$ cat src/rtl/mem_pkg.sv
// Shared definitions for the core memory port: FSM state encoding and parameter defaults.
package mem_pkg;

  localparam int DEFAULT_WIDTH   = 32;
  localparam int DEFAULT_TIMEOUT = 16;

  typedef enum logic [1:0] {
    ST_IDLE = 2'd0,
    ST_REQ  = 2'd1,
    ST_GAP  = 2'd2
  } state_e;

endpackage

$ cat src/rtl/mem_port_timer.sv
// Request timeout counter for core_mem_port; instantiated only when CORE_MEM_PORT_TIMEOUT_EN is defined.
module mem_port_timer #(
  parameter int TIMEOUT = 16
) (
  input  logic clk,
  input  logic reset,
  input  logic clear_i,
  input  logic enable_i,
  output logic expired_o
);

  logic [7:0] count_q;

  assign expired_o = (count_q == 8'(TIMEOUT - 1));

  // Saturates at TIMEOUT-1 so expired_o stays high until the owner clears it.
  always_ff @(posedge clk or posedge reset) begin
    if (reset) begin
      count_q <= '0;
    end else if (clear_i) begin
      count_q <= '0;
    end else if (enable_i && !expired_o) begin
      count_q <= count_q + 8'd1;
    end
  end

endmodule

$ cat src/rtl/core_mem_port.sv
// Core-side memory port: one active command plus one skid entry, driving a per-core arbiter slot.
// Optional request timeout is enabled with the CORE_MEM_PORT_TIMEOUT_EN macro.
module core_mem_port
  import mem_pkg::*;
#(
  parameter int WIDTH   = DEFAULT_WIDTH,
  parameter int TIMEOUT = DEFAULT_TIMEOUT
) (
  input  logic             clk,
  input  logic             reset,
  input  logic             cmd_valid,
  output logic             cmd_ready,
  input  logic             cmd_wren,
  input  logic [WIDTH-1:0] cmd_address,
  input  logic [WIDTH-1:0] cmd_wdata,
  output logic             rsp_valid,
  output logic [WIDTH-1:0] rsp_data,
  output logic             rsp_error,
  output logic             request,
  output logic             wren_core,
  output logic [WIDTH-1:0] address_out,
  output logic [WIDTH-1:0] data_out,
  input  logic [WIDTH-1:0] data_in,
  input  logic             response
);

  if (TIMEOUT < 2 || TIMEOUT > 255) begin : g_bad_timeout
    $error("core_mem_port: TIMEOUT must be in 2..255");
  end

  state_e           state_q;
  logic             act_wren_q;
  logic [WIDTH-1:0] act_addr_q;
  logic [WIDTH-1:0] act_wdata_q;
  logic             skid_valid_q;
  logic             skid_wren_q;
  logic [WIDTH-1:0] skid_addr_q;
  logic [WIDTH-1:0] skid_wdata_q;
  logic             request_q;
  logic             rsp_valid_q;
  logic             rsp_error_q;
  logic [WIDTH-1:0] rsp_data_q;
  logic             accept;
  logic             timeout_hit;

  assign cmd_ready   = !skid_valid_q;
  assign accept      = cmd_valid && cmd_ready;

  assign request     = request_q;
  assign wren_core   = act_wren_q;
  assign address_out = act_addr_q;
  assign data_out    = act_wdata_q;
  assign rsp_valid   = rsp_valid_q;
  assign rsp_data    = rsp_data_q;
  assign rsp_error   = rsp_error_q;

`ifdef CORE_MEM_PORT_TIMEOUT_EN
  mem_port_timer #(
    .TIMEOUT (TIMEOUT)
  ) u_timer (
    .clk       (clk),
    .reset     (reset),
    .clear_i   (state_q != ST_REQ),
    .enable_i  (state_q == ST_REQ),
    .expired_o (timeout_hit)
  );
`else
  assign timeout_hit = 1'b0;
`endif

  // NOTE: every register here is state, so all assignments are non-blocking; the
  // asynchronous reset is what drops request mid-transaction without waiting for a clock.
  always_ff @(posedge clk or posedge reset) begin
    if (reset) begin
      state_q      <= ST_IDLE;
      act_wren_q   <= 1'b0;
      act_addr_q   <= '0;
      act_wdata_q  <= '0;
      skid_valid_q <= 1'b0;
      skid_wren_q  <= 1'b0;
      skid_addr_q  <= '0;
      skid_wdata_q <= '0;
      request_q    <= 1'b0;
      rsp_valid_q  <= 1'b0;
      rsp_error_q  <= 1'b0;
      rsp_data_q   <= '0;
    end else begin
      rsp_valid_q <= 1'b0;
      rsp_error_q <= 1'b0;
      unique case (state_q)
        ST_IDLE: begin
          if (skid_valid_q) begin
            act_wren_q   <= skid_wren_q;
            act_addr_q   <= skid_addr_q;
            act_wdata_q  <= skid_wdata_q;
            skid_valid_q <= 1'b0;
            request_q    <= 1'b1;
            state_q      <= ST_REQ;
          end else if (accept) begin
            act_wren_q  <= cmd_wren;
            act_addr_q  <= cmd_address;
            act_wdata_q <= cmd_wdata;
            request_q   <= 1'b1;
            state_q     <= ST_REQ;
          end
        end
        ST_REQ: begin
          // A response arriving on the expiry cycle still completes normally.
          if (response) begin
            rsp_data_q  <= data_in;
            rsp_valid_q <= 1'b1;
            request_q   <= 1'b0;
            state_q     <= ST_GAP;
          end else if (timeout_hit) begin
            rsp_data_q  <= '0;
            rsp_valid_q <= 1'b1;
            rsp_error_q <= 1'b1;
            request_q   <= 1'b0;
            state_q     <= ST_GAP;
          end
        end
        ST_GAP: begin
          state_q <= ST_IDLE;
        end
        default: begin
          state_q   <= ST_IDLE;
          request_q <= 1'b0;
        end
      endcase
      // Commands arriving while busy park in the skid entry; placed last so a fill wins over a drain.
      if (accept && state_q != ST_IDLE) begin
        skid_valid_q <= 1'b1;
        skid_wren_q  <= cmd_wren;
        skid_addr_q  <= cmd_address;
        skid_wdata_q <= cmd_wdata;
      end
    end
  end

endmodule

$ cat config.mk
export PLATFORM = ihp-sg13g2
export DESIGN_NAME = core_mem_port
export DESIGN_NICKNAME = d
export VERILOG_FILES = /design/src/rtl/mem_pkg.sv /design/src/rtl/mem_port_timer.sv /design/src/rtl/core_mem_port.sv
export SDC_FILE = /design/constraint.sdc
export NUM_CORES = 1
export LEC_CHECK = 0
export BUFFER_PORTS_ARGS = -buffer_cell sg13g2_buf_2
export CORE_MARGIN = 22
export CORE_UTILIZATION = 48
export CTS_CLUSTER_SIZE = 4
export DETAILED_ROUTE_END_ITERATION = 10
export GPL_ROUTABILITY_DRIVEN = 0
export PLACE_DENSITY = 0.78
export SETUP_SLACK_MARGIN = 0.2
export SLEW_MARGIN = 20
export SYNTH_ARGS = -nofsm -noshare
export SYNTH_HDL_FRONTEND = slang
export SYNTH_SLANG_ARGS = --single-unit
$ cat constraint.sdc
create_clock -name clk -period 3.6 [get_ports clk]
set_clock_uncertainty 0.05 [all_clocks]
set_input_delay 0.72 -clock clk [delete_from_list [all_inputs] [get_ports clk]]
set_output_delay 0.72 -clock clk [all_outputs]
set_load 0.02 [all_outputs]
Word level (Yosys, flattened, before mapping)
Index checks and enable logic that the tools add are counted.

Output and inout port bits: 101. Bits in registers: 167. Input port bits: 101. Logic and storage cells: 46.

Bitwise operators: 1. Reduce and logical (&&, ||, !) cells: 11. Multiplexer cells: 19. Eq/ne operators: 4.

Operators with widths (number): 2-to-1 mux 32 bit (5); 2-to-1 mux 1 bit (9); 2-to-1 mux 2 bit (3); AND reduction 2 bit (3); nonzero test 2 bit (3); one-hot mux 2 bit (2 select lines) (1); != test 3 bit, second input constant (1); one-hot mux 1 bit (3 select lines) (1); AND reduction 3 bit (1); == test 2 x 1 -> 1 bit, second input constant (1); == test 2 bit, second input constant (1); logical AND 1 bit (2); zero test 2 bit (1); != test 2 bit, second input constant (1); zero test 1 bit (1); NOT 1 bit (1).

Longest topological paths before layout
Gate-level depths: netlist of run 1.

Word-level depth: 5. Gate-level depth with buffers: 7. Mapped depth without buffers: 3.

Worst setup path before layout of run 1
OpenSTA, ideal clock, no wires.

Path kind: input port to flip-flop. From: input port cmd_valid. To: register skid_addr_q[0]. Path buffers: 2. Library setup time: 0.122 ns. Arrival time: 1.221 ns. Slack: 2.207 ns. Stages on the path: 5. Data required time: 3.428 ns. Cells stage by stage: inv_1 nor3_2 buf_8 buf_8 mux2_1.

Cells in the longest elaborated chain, start to end: 2.

Ends and longest elaborated chain: start: declaration (line core_mem_port.sv:11) `input logic cmd_valid,`; logical AND 1 bit (line core_mem_port.sv:47) `assign accept = cmd_valid && cmd_ready;`; logical AND 1 bit (line core_mem_port.sv:131) `if (accept && state_q != ST_IDLE) begin`; end signal: assignment (line core_mem_port.sv:134) `skid_addr_q <= cmd_address;`; end: declaration (line core_mem_port.sv:37) `logic [WIDTH-1:0] skid_addr_q;`.

Every way passes these cells. A chain may end at the register's enable or synchronous reset.

Final worst setup path of run 1
From: register skid_valid_q. To: register act_addr_q[6] (netlist: address_out[6]).

Cells in the longest elaborated chain, start to end: 4. Elaborated cells on any way between the ends: 5. Those cells by class: mux (1); reduce/logical (4).

Ends and longest elaborated chain: start: declaration (line core_mem_port.sv:35) `logic skid_valid_q;`; start signal: assignment (line core_mem_port.sv:79) `skid_valid_q <= 1'b0;`; start signal: assignment (line core_mem_port.sv:96) `skid_valid_q <= 1'b0;`; start signal: assignment (line core_mem_port.sv:132) `skid_valid_q <= 1'b1;`; zero test 1 bit (line core_mem_port.sv:46) `assign cmd_ready = !skid_valid_q;`; logical AND 1 bit (line core_mem_port.sv:47); nonzero test 2 bit (no source line); AND reduction 2 bit (no source line); end signal: assignment (line core_mem_port.sv:94) `act_addr_q <= skid_addr_q;`; end signal: assignment (line core_mem_port.sv:101) `act_addr_q <= cmd_address;`; end: declaration (line core_mem_port.sv:33) `logic [WIDTH-1:0] act_addr_q;`.

Parallel ways exist; a longest one is shown, timed or not.

==> impl_metrics.yaml, run 1 <==
outcome:
  run_status: "complete, but fails checks"
  failed_checks: "max-fanout violations"
critical_path:
  timing.critical_path.required_ns: 3.80
  critical_path.cell_chain: "buf_1 -> buf_1 -> buf_1 -> buf_1 -> mux2_1 -> mux2_1"
  cp_common_cell: "buf_1"
  worst-path-stages: 6
  setup.reg_to_reg.worst_slack_ns: 1.80
  arrival_ns: 2.00
  r2r_worst_path_depth: 6
  setup.worst_path.end_class: "register"
  critical-path-max-stage-delay_ns: 0.28
  path_buf_inv: 4
  worst_setup_path_endpoint: "address_out[6]$_DFFE_PP0P_"
  worstSetupStartpoint: "skid_valid_q$_DFFE_PP0P_"
  worst-path-max-fanout: 8
  critical_path.slowest_cell: "buf_1"
  r2r_start: "skid_valid_q$_DFFE_PP0P_"
  timing.rr.end: "address_out[6]$_DFFE_PP0P_"
  startpoint_type: "register"
  timing.setup.critical_path_class: "reg2reg"
  cpLargestDelayFamily: "buffers and inverters"
global_routing:
  groute.layer.metal3.usage_pct: 13.9
  metal4_usage_pct: 0
  wire_length_of_the_first_global_routing_pass_um: 37800
  global_route.peak_usage_layer: "Metal2"
  overflow: 0
  metal2_usage_pct: 17.1
  antenna_found_initial: 0
  pin_count_of_the_biggest_net_entering_global_routing: 17
  global_route.usage.total_pct: 7.67
  first_global_vias: 5091
hold_path:
  worstHoldPathType: "reg2reg"
finish:
  mostFrequentLayoutCell: "mux2_1"
  final.fill_count: 1255
  finalNetCount: 824
  drive_above_1_share_pct: 35.0
  commonest_cells_after_routing_fill_and_taps_aside: "mux2_1, buf_2, dfrbpq_1, buf_1, buf_8"
  syn_to_final_growth_pct: 24.2
  final-instance-count-excl-fill: 728
  multi_input_area_mm2: 0.00423
  ff_latch_area_mm2: 0.00818
  postLayoutCellArea_mm2: 0.0163
  utilization_pct: 60.7
  antenna_diode_instance_count: 0
clocking:
  numCtsBuffers: 49
  clock_path_buffers: 3
  cts-hold-fix-buffers: 0
  htreeDepth: 5
  cts.sinks: 167
  tritoncts: "done"
  post_cts_resized: 0
  clockRootBuffer: "buf_8"
  cts_setup_buffers: 0
  insertion_delay_ns: 0.37
  cts.clk_slew.worst_paths_ns: 0.03
timing:
  worst_slew_pin_slew_ns: 0.258
  setup_tns_ns: 0
  unrepaired_setup_endpoints_after_global_routing: "false"
  setup_slack_ns: 1.80
  fanout_violations: 1
  timing.final.crit_period_ns: 1.80
  finalHoldViolations: 0
  achievable-frequency_mhz: 555
  final.period_utilization_pct: 50.0
  worst_hold_check_slack_ns: 0.263
  setup_viol: 0
  worst_slew_margin_rel_pct: 89.7
  finalMaxSlewViolations: 0
yosys:
  synth_top_cell_area_share_pct: 62.5
  synth_largest_area_cell: "dfrbpq_1"
  yosys_register_bits: 167
  netlist_top_cells_area: "dfrbpq_1, mux2_1, buf_8"
  post_synth_inst_count: 439
  synth-seq-area-share_pct: 62.5
  synth.cell_area_mm2: 0.0131
  ys_warn_count: 1
  netlist-cell-type-count: 18
  synthesis.nets: 540
  post_synth.cell_area_avg_um2: 29.8
placement:
  dp.final_hpwl_um: 19800
  placed_area_mm2: 0.0147
  post-place-cells: 672
  preCtsSetupSlack_ns: 1.51
  place.port_buffers: 200
detailed_routing:
  detailedRoute.firstIterationViolations: 178
  vias: 4318
  route.detailed.vias_per_inst: 5.93
  route.detailed.drc: 0
  drt_first_pass_iters: 4
  routed_wire_length_per_instance_um: 34.5
  routed_wirelength_um: 25100
  antenna_violating_nets_post_route: 0
run:
  cap_viol_max_count: 0
power:
  vdd.ir_drop.worst_v: 0.00390
  design_power_total_mw: 8.41
  static-leakage-power_nw: 799
  power_density_mw_per_mm2: 517
die:
  fp-row-count: 43
  design.die.area_mm2: 0.0437
  start_util_pct: 48.9
  well_tap_count: 0
  core_area_mm2: 0.0268
  die_w_um: 209
  design.portCount: 202
  die_span_in_y_um: 209
## cells in the mapped netlist (all sizes together)
| cell | n |
|---|---|
| mux2 | 227 |
| dfrbpq | 167 |
| buf | 28 |
| inv | 5 |
| nor2 | 3 |
| nand2b | 2 |
| nor2b | 2 |
| a21o | 1 |
| nand2 | 1 |
| nor3 | 1 |
| o21ai | 1 |
| tielo | 1 |
## state kept, by name, summed over array words and instances, names as in the netlist
signal and count:
address_out 32, skid_wdata_q 32, rsp_data 32, skid_addr_q 32, request 1, rsp_valid 1
wren_core 1, state_q 2, skid_wren_q 1, data_out 32, skid_valid_q 1
## report_power, final
group	switching (mW)	internal, mW
Sequential	0.334	3.82
Combinational	1.01	1.32
Clock	0.598	1.32
## how the worst min path moves through the flow
stage	end	start	cells past startpoint
after CTS	data_out[21]$_DFFE_PP0P_	data_out[21]$_DFFE_PP0P_	1
final	data_out[21]$_DFFE_PP0P_	data_out[21]$_DFFE_PP0P_	1
after detailed placement	skid_addr_q[8]$_DFFE_PP0P_	skid_addr_q[8]$_DFFE_PP0P_	1
after global placement	request$_DFFE_PP0P_	request$_DFFE_PP0P_	1
after global routing	skid_wdata_q[12]$_DFFE_PP0P_	skid_wdata_q[12]$_DFFE_PP0P_	1
after floorplan	skid_addr_q[0]$_DFFE_PP0P_	skid_addr_q[0]$_DFFE_PP0P_	1
## area by class of cell
type,instances,area share (%)
clock inverter,7,0.234
tie,1,0.0447
clock buffer,49,9.26
timing repair buffer,261,13.9
multi-input combinational,238,26.0
sequential,167,50.3
inverter,5,0.179
## worst register-to-register path, stage delays in order, from the launching register on
cell      delay, ns
dfrbpq_1       0.24
buf_1          0.26
buf_1          0.28
buf_1          0.26
buf_1          0.27
mux2_1         0.22
mux2_1         0.11
## kinds of logic (layout without fill, tap and decap cells)
logic type             count (synthesis)  after routing  synth area share (%)
muxes                                227            227                  31.5
DFF                                  167            167                  62.5
buffers and inverters                 33            322                  5.04
and+or+nand+nor                        9              9                 0.707
AOI/OAI and AO/OA                      2              2                 0.166
other                                  1              1                0.0555
## routing by layer
metal / up-vias / part of all wire [%] / routed length [µm]
Metal4: 0 / 0.10 / 25
Metal2: 2027 / 49 / 12300
Metal3: 13 / 51 / 12800
Metal1: 2278 / - / -
Metal5: - / 0 / 0
Note: power is estimated with default switching activity, not from simulation.
==> run 2: changes to the inputs <==
CORE_UTILIZATION = 53   (was 48)
PLACE_DENSITY = 0.82   (was 0.78)
clock period = 1.8 ns   (was 3.6 ns; I/O delays follow)
==> impl_metrics.yaml, run 2 (synthesized netlist as in run 1, its figures left out) <==
die:
  design.portCount: 202
  start_util_pct: 53.8
  well_tap_count: 0
  core_area_mm2: 0.0243
  die_w_um: 201
  fp-row-count: 41
  die_span_in_y_um: 201
  design.die.area_mm2: 0.0404
placement:
  placed_area_mm2: 0.0148
  dp.final_hpwl_um: 19600
  place.port_buffers: 200
finish:
  commonest_cells_after_routing_fill_and_taps_aside: "mux2_1, buf_2, dfrbpq_1, buf_1, buf_8"
  final.fill_count: 1028
  drive_above_1_share_pct: 35.8
  multi_input_area_mm2: 0.00423
  antenna_diode_instance_count: 0
  finalNetCount: 831
  mostFrequentLayoutCell: "mux2_1"
  syn_to_final_growth_pct: 24.9
  postLayoutCellArea_mm2: 0.0163
  ff_latch_area_mm2: 0.00818
critical_path:
  startpoint_type: "register"
  critical_path.cell_chain: "buf_1 -> inv_1 -> buf_2"
  arrival_ns: 1.06
  critical-path-max-stage-delay_ns: 0.26
  cpLargestDelayFamily: "buffers and inverters"
  setup.worst_path.end_class: "output pin"
  timing.critical_path.required_ns: 1.39
  worst-path-max-fanout: 8
  timing.setup.critical_path_class: "reg2out"
  path_buf_inv: 3
  critical_path.slowest_cell: "dfrbpq_1"
global_routing:
  first_global_vias: 5076
  pin_count_of_the_biggest_net_entering_global_routing: 17
  global_route.usage.total_pct: 8.33
  antenna_found_initial: 0
  wire_length_of_the_first_global_routing_pass_um: 37500
  overflow: 0
hold_path:
  worstHoldPathType: "in2reg"
outcome:
  run_status: "complete, but fails checks"
  failed_checks: "max-fanout violations"
detailed_routing:
  detail_route.wirelength.metal2_um: 12800
  detailedRoute.firstIterationViolations: 154
  wl_metal4_um: 112
  wl_metal3_um: 12200
  vias: 4351
  routed_wirelength_um: 25200
  routed_wire_length_per_instance_um: 34.2
  drt_first_pass_iters: 4
  route.detailed.drc: 0
  route.detailed.vias_per_inst: 5.92
  antenna_violating_nets_post_route: 0
clocking:
  insertion_delay_ns: 0.37
  tritoncts: "done"
  htreeDepth: 5
  clockRootBuffer: "buf_8"
  cts-hold-fix-buffers: 0
  numCtsBuffers: 49
  cts.sinks: 167
  cts_setup_buffers: 0
  cts.clk_slew.worst_paths_ns: 0.03
  post_cts_resized: 0
  clock_path_buffers: 3
timing:
  unrepaired_setup_endpoints_after_global_routing: "false"
  finalMaxSlewViolations: 0
  timing.final.crit_period_ns: 1.47
  worst_slew_margin_rel_pct: 89.9
  worst_slew_pin_slew_ns: 0.254
  setup_viol: 0
  finalHoldViolations: 0
  achievable-frequency_mhz: 679
  setup_tns_ns: 0
  fanout_violations: 1
  final.period_utilization_pct: 81.8
power:
  power_density_mw_per_mm2: 1030
  vdd.ir_drop.worst_v: 0.0131
  static-leakage-power_nw: 651
run:
  cap_viol_max_count: 0
==> run 2: per-layer routing <==
metal	track usage (%)	up-vias	part of all wire (%)
Metal5	0	-	0
Metal4	0	0	0.45
Metal3	14.4	15	49
Metal2	19.4	2047	51
Metal1	-	2289	-
==> run 2: worst register-to-register path, delay by kind of cell (launching register included) <==
| family | cells | stage delay [ns] |
|---|---|---|
| buf+inv | 3 | 0.63 |
| mux | 2 | 0.35 |
| flops | 1 | 0.26 |
==> run 2: cell type report <==
| cell class | instances | share of cell area (%) |
|---|---|---|
| Clock buffer | 49 | 9.20 |
| Clock inverter | 7 | 0.233 |
| Inverter | 5 | 0.200 |
| Multi-Input combinational cell | 238 | 25.9 |
| Sequential cell | 167 | 50.1 |
| Tie cell | 1 | 0.0444 |
| Timing Repair Buffer | 268 | 14.3 |
==> run 2: power breakdown <==
part           internal (mW)  switching, mW
clock                   2.64           1.19
sequential              7.64          0.672
combinational           2.69           2.03
total                   13.0           3.90
==> run 2: path summary, 6_finish.rpt <==
kind | slack [ns] | to | start | cells after the start
worst max register to register | 0.40 | address_out[20]$_DFFE_PP0P_ | skid_valid_q$_DFFE_PP0P_ | 5
worst min register to register | 0.26 | address_out[16]$_DFFE_PP0P_ | address_out[16]$_DFFE_PP0P_ | 1
worst max-delay path | 0.33 | cmd_ready | skid_valid_q$_DFFE_PP0P_ | 3
max in group asynchronous | 0.97 | address_out[11]$_DFFE_PP0P_ | reset | 4
worst min-delay path | 0.13 | rsp_data[30]$_DFFE_PP0P_ | data_in[30] | 2
min in group asynchronous | 0.31 | rsp_data[12]$_DFFE_PP0P_ | reset | 3
==> run 2: per-stage QoR <==
| step | hold slack, ns | util (%) | power, mW | setup WS [ns] | std cells |
|---|---|---|---|---|---|
| detailed placement | 0.259 | 60.8 | 13.1 | 0.350 | 679 |
| floorplan | 0.249 | - | 11.9 | 0.452 | 439 |
| global placement | 0.252 | 60.8 | 13.0 | 0.350 | 679 |
| finish | 0.135 | 67.2 | 16.9 | 0.327 | 735 |
| CTS | 0.111 | 67.2 | 17.0 | 0.288 | 735 |
| global route | 0.107 | 67.2 | 17.6 | 0.260 | 735 |
==> run 3: changes to the inputs <==
ABC_AREA = 1   (was unset)
CORE_UTILIZATION = 49   (was 53)
PLACE_DENSITY = 0.78   (was 0.82)
clock period = 1.2 ns   (was 1.8 ns; I/O delays follow)
==> impl_metrics.yaml, run 3 <==
die:
  start_util_pct: 50.1
  die_w_um: 214
  well_tap_count: 0
  design.die.area_mm2: 0.0457
  die_span_in_y_um: 214
  core_area_mm2: 0.0282
  design.portCount: 202
  fp-row-count: 44
placement:
  preCtsSetupSlack_ns: 0.0754
  place.port_buffers: 200
  placed_area_mm2: 0.0163
  post-place-cells: 1187
  dp.final_hpwl_um: 23500
detailed_routing:
  wl_metal4_um: 2710
  vias: 7919
  antenna_violating_nets_post_route: 0
  route.detailed.drc: 0
  routed_wire_length_per_instance_um: 30.1
  detailedRoute.firstIterationViolations: 518
  detail_route.wirelength.metal2_um: 22200
  drt_first_pass_iters: 4
  routed_wirelength_um: 41500
  wl_metal3_um: 16600
  route.detailed.vias_per_inst: 5.73
yosys:
  ys_warn_count: 1
  synth_top_cell_area_share_pct: 57.9
  netlist-cell-type-count: 15
  post_synth_inst_count: 924
  netlist_top_cells_area: "dfrbpq_1, nand2_1, buf_8"
  synth_flop_cell: "dfrbpq_1"
  yosys_register_bits: 167
  synthTopCellsByCount: "nand2_1, dfrbpq_1, buf_2, buf_8, buf_4"
  post_synth.cell_area_avg_um2: 15.3
  synth.cell_area_mm2: 0.0141
  synth-seq-area-share_pct: 57.9
  yosys.cell_count.top_type: "nand2_1"
  synthesis.nets: 1025
  synth_largest_area_cell: "dfrbpq_1"
timing:
  final.period_utilization_pct: 102
  timing.final.crit_period_ns: 1.23
  worst_slew_pin_slew_ns: 0.220
  setup_viol: 1
  worst_slew_margin_rel_pct: 91.2
  unrepaired_setup_endpoints_after_global_routing: "true"
  fanout_violations: 1
  setup_slack_ns: -0.0259
  finalHoldViolations: 0
  finalMaxSlewViolations: 0
  achievable-frequency_mhz: 816
clocking:
  numCtsBuffers: 49
  clock_path_buffers: 3
  tritoncts: "done"
  cts.sinks: 167
  cts.clk_slew.worst_paths_ns: 0.03
  clockRootBuffer: "buf_8"
  insertion_delay_ns: 0.37
  htreeDepth: 5
finish:
  drive_above_1_share_pct: 44.3
  commonest_cells_after_routing_fill_and_taps_aside: "nand2_1, nand2_2, buf_2, dfrbpq_1, buf_8"
  final-instance-count-excl-fill: 1381
  final.fill_count: 977
  antenna_diode_instance_count: 0
  mostFrequentLayoutCell: "nand2_1"
  finalNetCount: 1477
  syn_to_final_growth_pct: 60.3
  postLayoutCellArea_mm2: 0.0226
critical_path:
  setup.reg_to_reg.worst_slack_ns: -0.03
  cpLargestDelayFamily: "buffers and inverters"
  arrival_ns: 1.42
  timing.rr.end: "data_out[0]$_DFFE_PP0P_"
  cp_common_cell: "buf_16"
  r2r_start: "skid_valid_q$_DFFE_PP0P_"
  worst-path-max-fanout: 6
  r2r_worst_path_depth: 11
  critical_path.cell_chain: "buf_8 -> buf_16 -> buf_16 -> buf_1 -> buf_16 -> buf_16 -> buf_1 -> nand2_1 -> nand2_1 -> nand2_2 -> nand2_2"
  timing.setup.critical_path_class: "reg2reg"
  critical_path.slowest_cell: "dfrbpq_2"
  worst-path-stages: 11
  worst_setup_path_endpoint: "data_out[0]$_DFFE_PP0P_"
  setup.worst_path.end_class: "register"
  timing.critical_path.required_ns: 1.40
  startpoint_type: "register"
  path_buf_inv: 7
  critical-path-max-stage-delay_ns: 0.20
  worstSetupStartpoint: "skid_valid_q$_DFFE_PP0P_"
hold_path:
  worstHoldPathType: "in2reg"
run:
  cap_viol_max_count: 0
global_routing:
  first_global_vias: 7600
  pin_count_of_the_biggest_net_entering_global_routing: 17
  antenna_found_initial: 0
  overflow: 0
  global_route.usage.total_pct: 10.4
  wire_length_of_the_first_global_routing_pass_um: 53700
outcome:
  failed_checks: "max-fanout violations, negative setup slack"
  run_status: "complete, but fails checks"
power:
  design_power_total_mw: 30.0
  static-leakage-power_nw: 629
  power_density_mw_per_mm2: 1330
  vdd.ir_drop.worst_v: 0.0290
[run 3: worst reg2reg max path, stage by stage, from the launching register on]
cell	delay [ns]
dfrbpq_2	0.20
buf_8	0.08
buf_16	0.06
buf_16	0.06
buf_1	0.11
buf_16	0.10
buf_16	0.07
buf_1	0.10
nand2_1	0.09
nand2_1	0.07
nand2_2	0.07
nand2_2	0.05
[run 3: how the worst min path moves through the flow]
stage	slack, ns	to	start	depth (start not counted)
after global placement	0.22	skid_addr_q[19]$_DFFE_PP0P_	skid_addr_q[19]$_DFFE_PP0P_	2
after global routing	-0.0008	skid_addr_q[6]$_DFFE_PP0P_	cmd_address[6]	3
after CTS	0.001	skid_wdata_q[11]$_DFFE_PP0P_	cmd_wdata[11]	3
after floorplan	0.21	skid_wdata_q[14]$_DFFE_PP0P_	skid_wdata_q[14]$_DFFE_PP0P_	2
after detailed placement	0.23	skid_addr_q[17]$_DFFE_PP0P_	skid_addr_q[17]$_DFFE_PP0P_	2
final	0.02	skid_addr_q[8]$_DFFE_PP0P_	cmd_address[8]	3
[run 3: kinds of logic after synthesis]
| group | share of synthesized area [%] |
|---|---|
| AO/OA/AOI/OAI | 0.0642 |
| buffers and inverters | 5.92 |
| flip-flops | 57.9 |
| other | 0.0514 |
| AND/OR/NAND/NOR | 36.0 |
[run 3: stage by stage]
step | TNS (ns) | hold slack, ns | utilization (%)
after detailed placement | 0 | 0.229 | 57.7
final | -0.0259 | 0.0172 | 80.3
after global routing | -0.131 | -0.000775 | 80.3
after CTS | 0 | 0.00119 | 71.9
after global placement | 0 | 0.225 | 57.7
after floorplan | 0 | 0.215 | -
[run 3: timing repair]
action	in CTS	in global routing
gates resized for setup	136	330
hold buffers	85	3
setup buffers	34	16
pin swaps	1	8
hold endpoints to repair	85	3
endpoints found under the setup margin	111	201
[run 3: final cells by class]
type | count | area, µm² | share of cell area (%)
Tie cell | 1 | 7.26 | 0.0321
Inverter | 7 | 63.5 | 0.281
Clock inverter | 7 | 38.1 | 0.168
Clock buffer | 49 | 1500 | 6.65
Sequential cell | 167 | 8250 | 36.5
Timing Repair Buffer | 452 | 6940 | 30.7
Multi-Input combinational cell | 698 | 5830 | 25.7
[run 3: where the power goes]
group / total, mW / switching, mW / internal (mW)
combinational: 11.7 / 5.48 / 6.20
sequential: 12.5 / 1.20 / 11.3
clock: 5.87 / 1.90 / 3.97
total: 30.0 / 8.57 / 21.4
[run 3: metal layers]
metal | track usage, % | up-vias | part of all wire, %
Metal5 | 0 | - | 0.014
Metal3 | 16.1 | 369 | 40
Metal4 | 0.206 | 2 | 6.5
Metal2 | 26.3 | 3719 | 54
Metal1 | - | 3829 | -
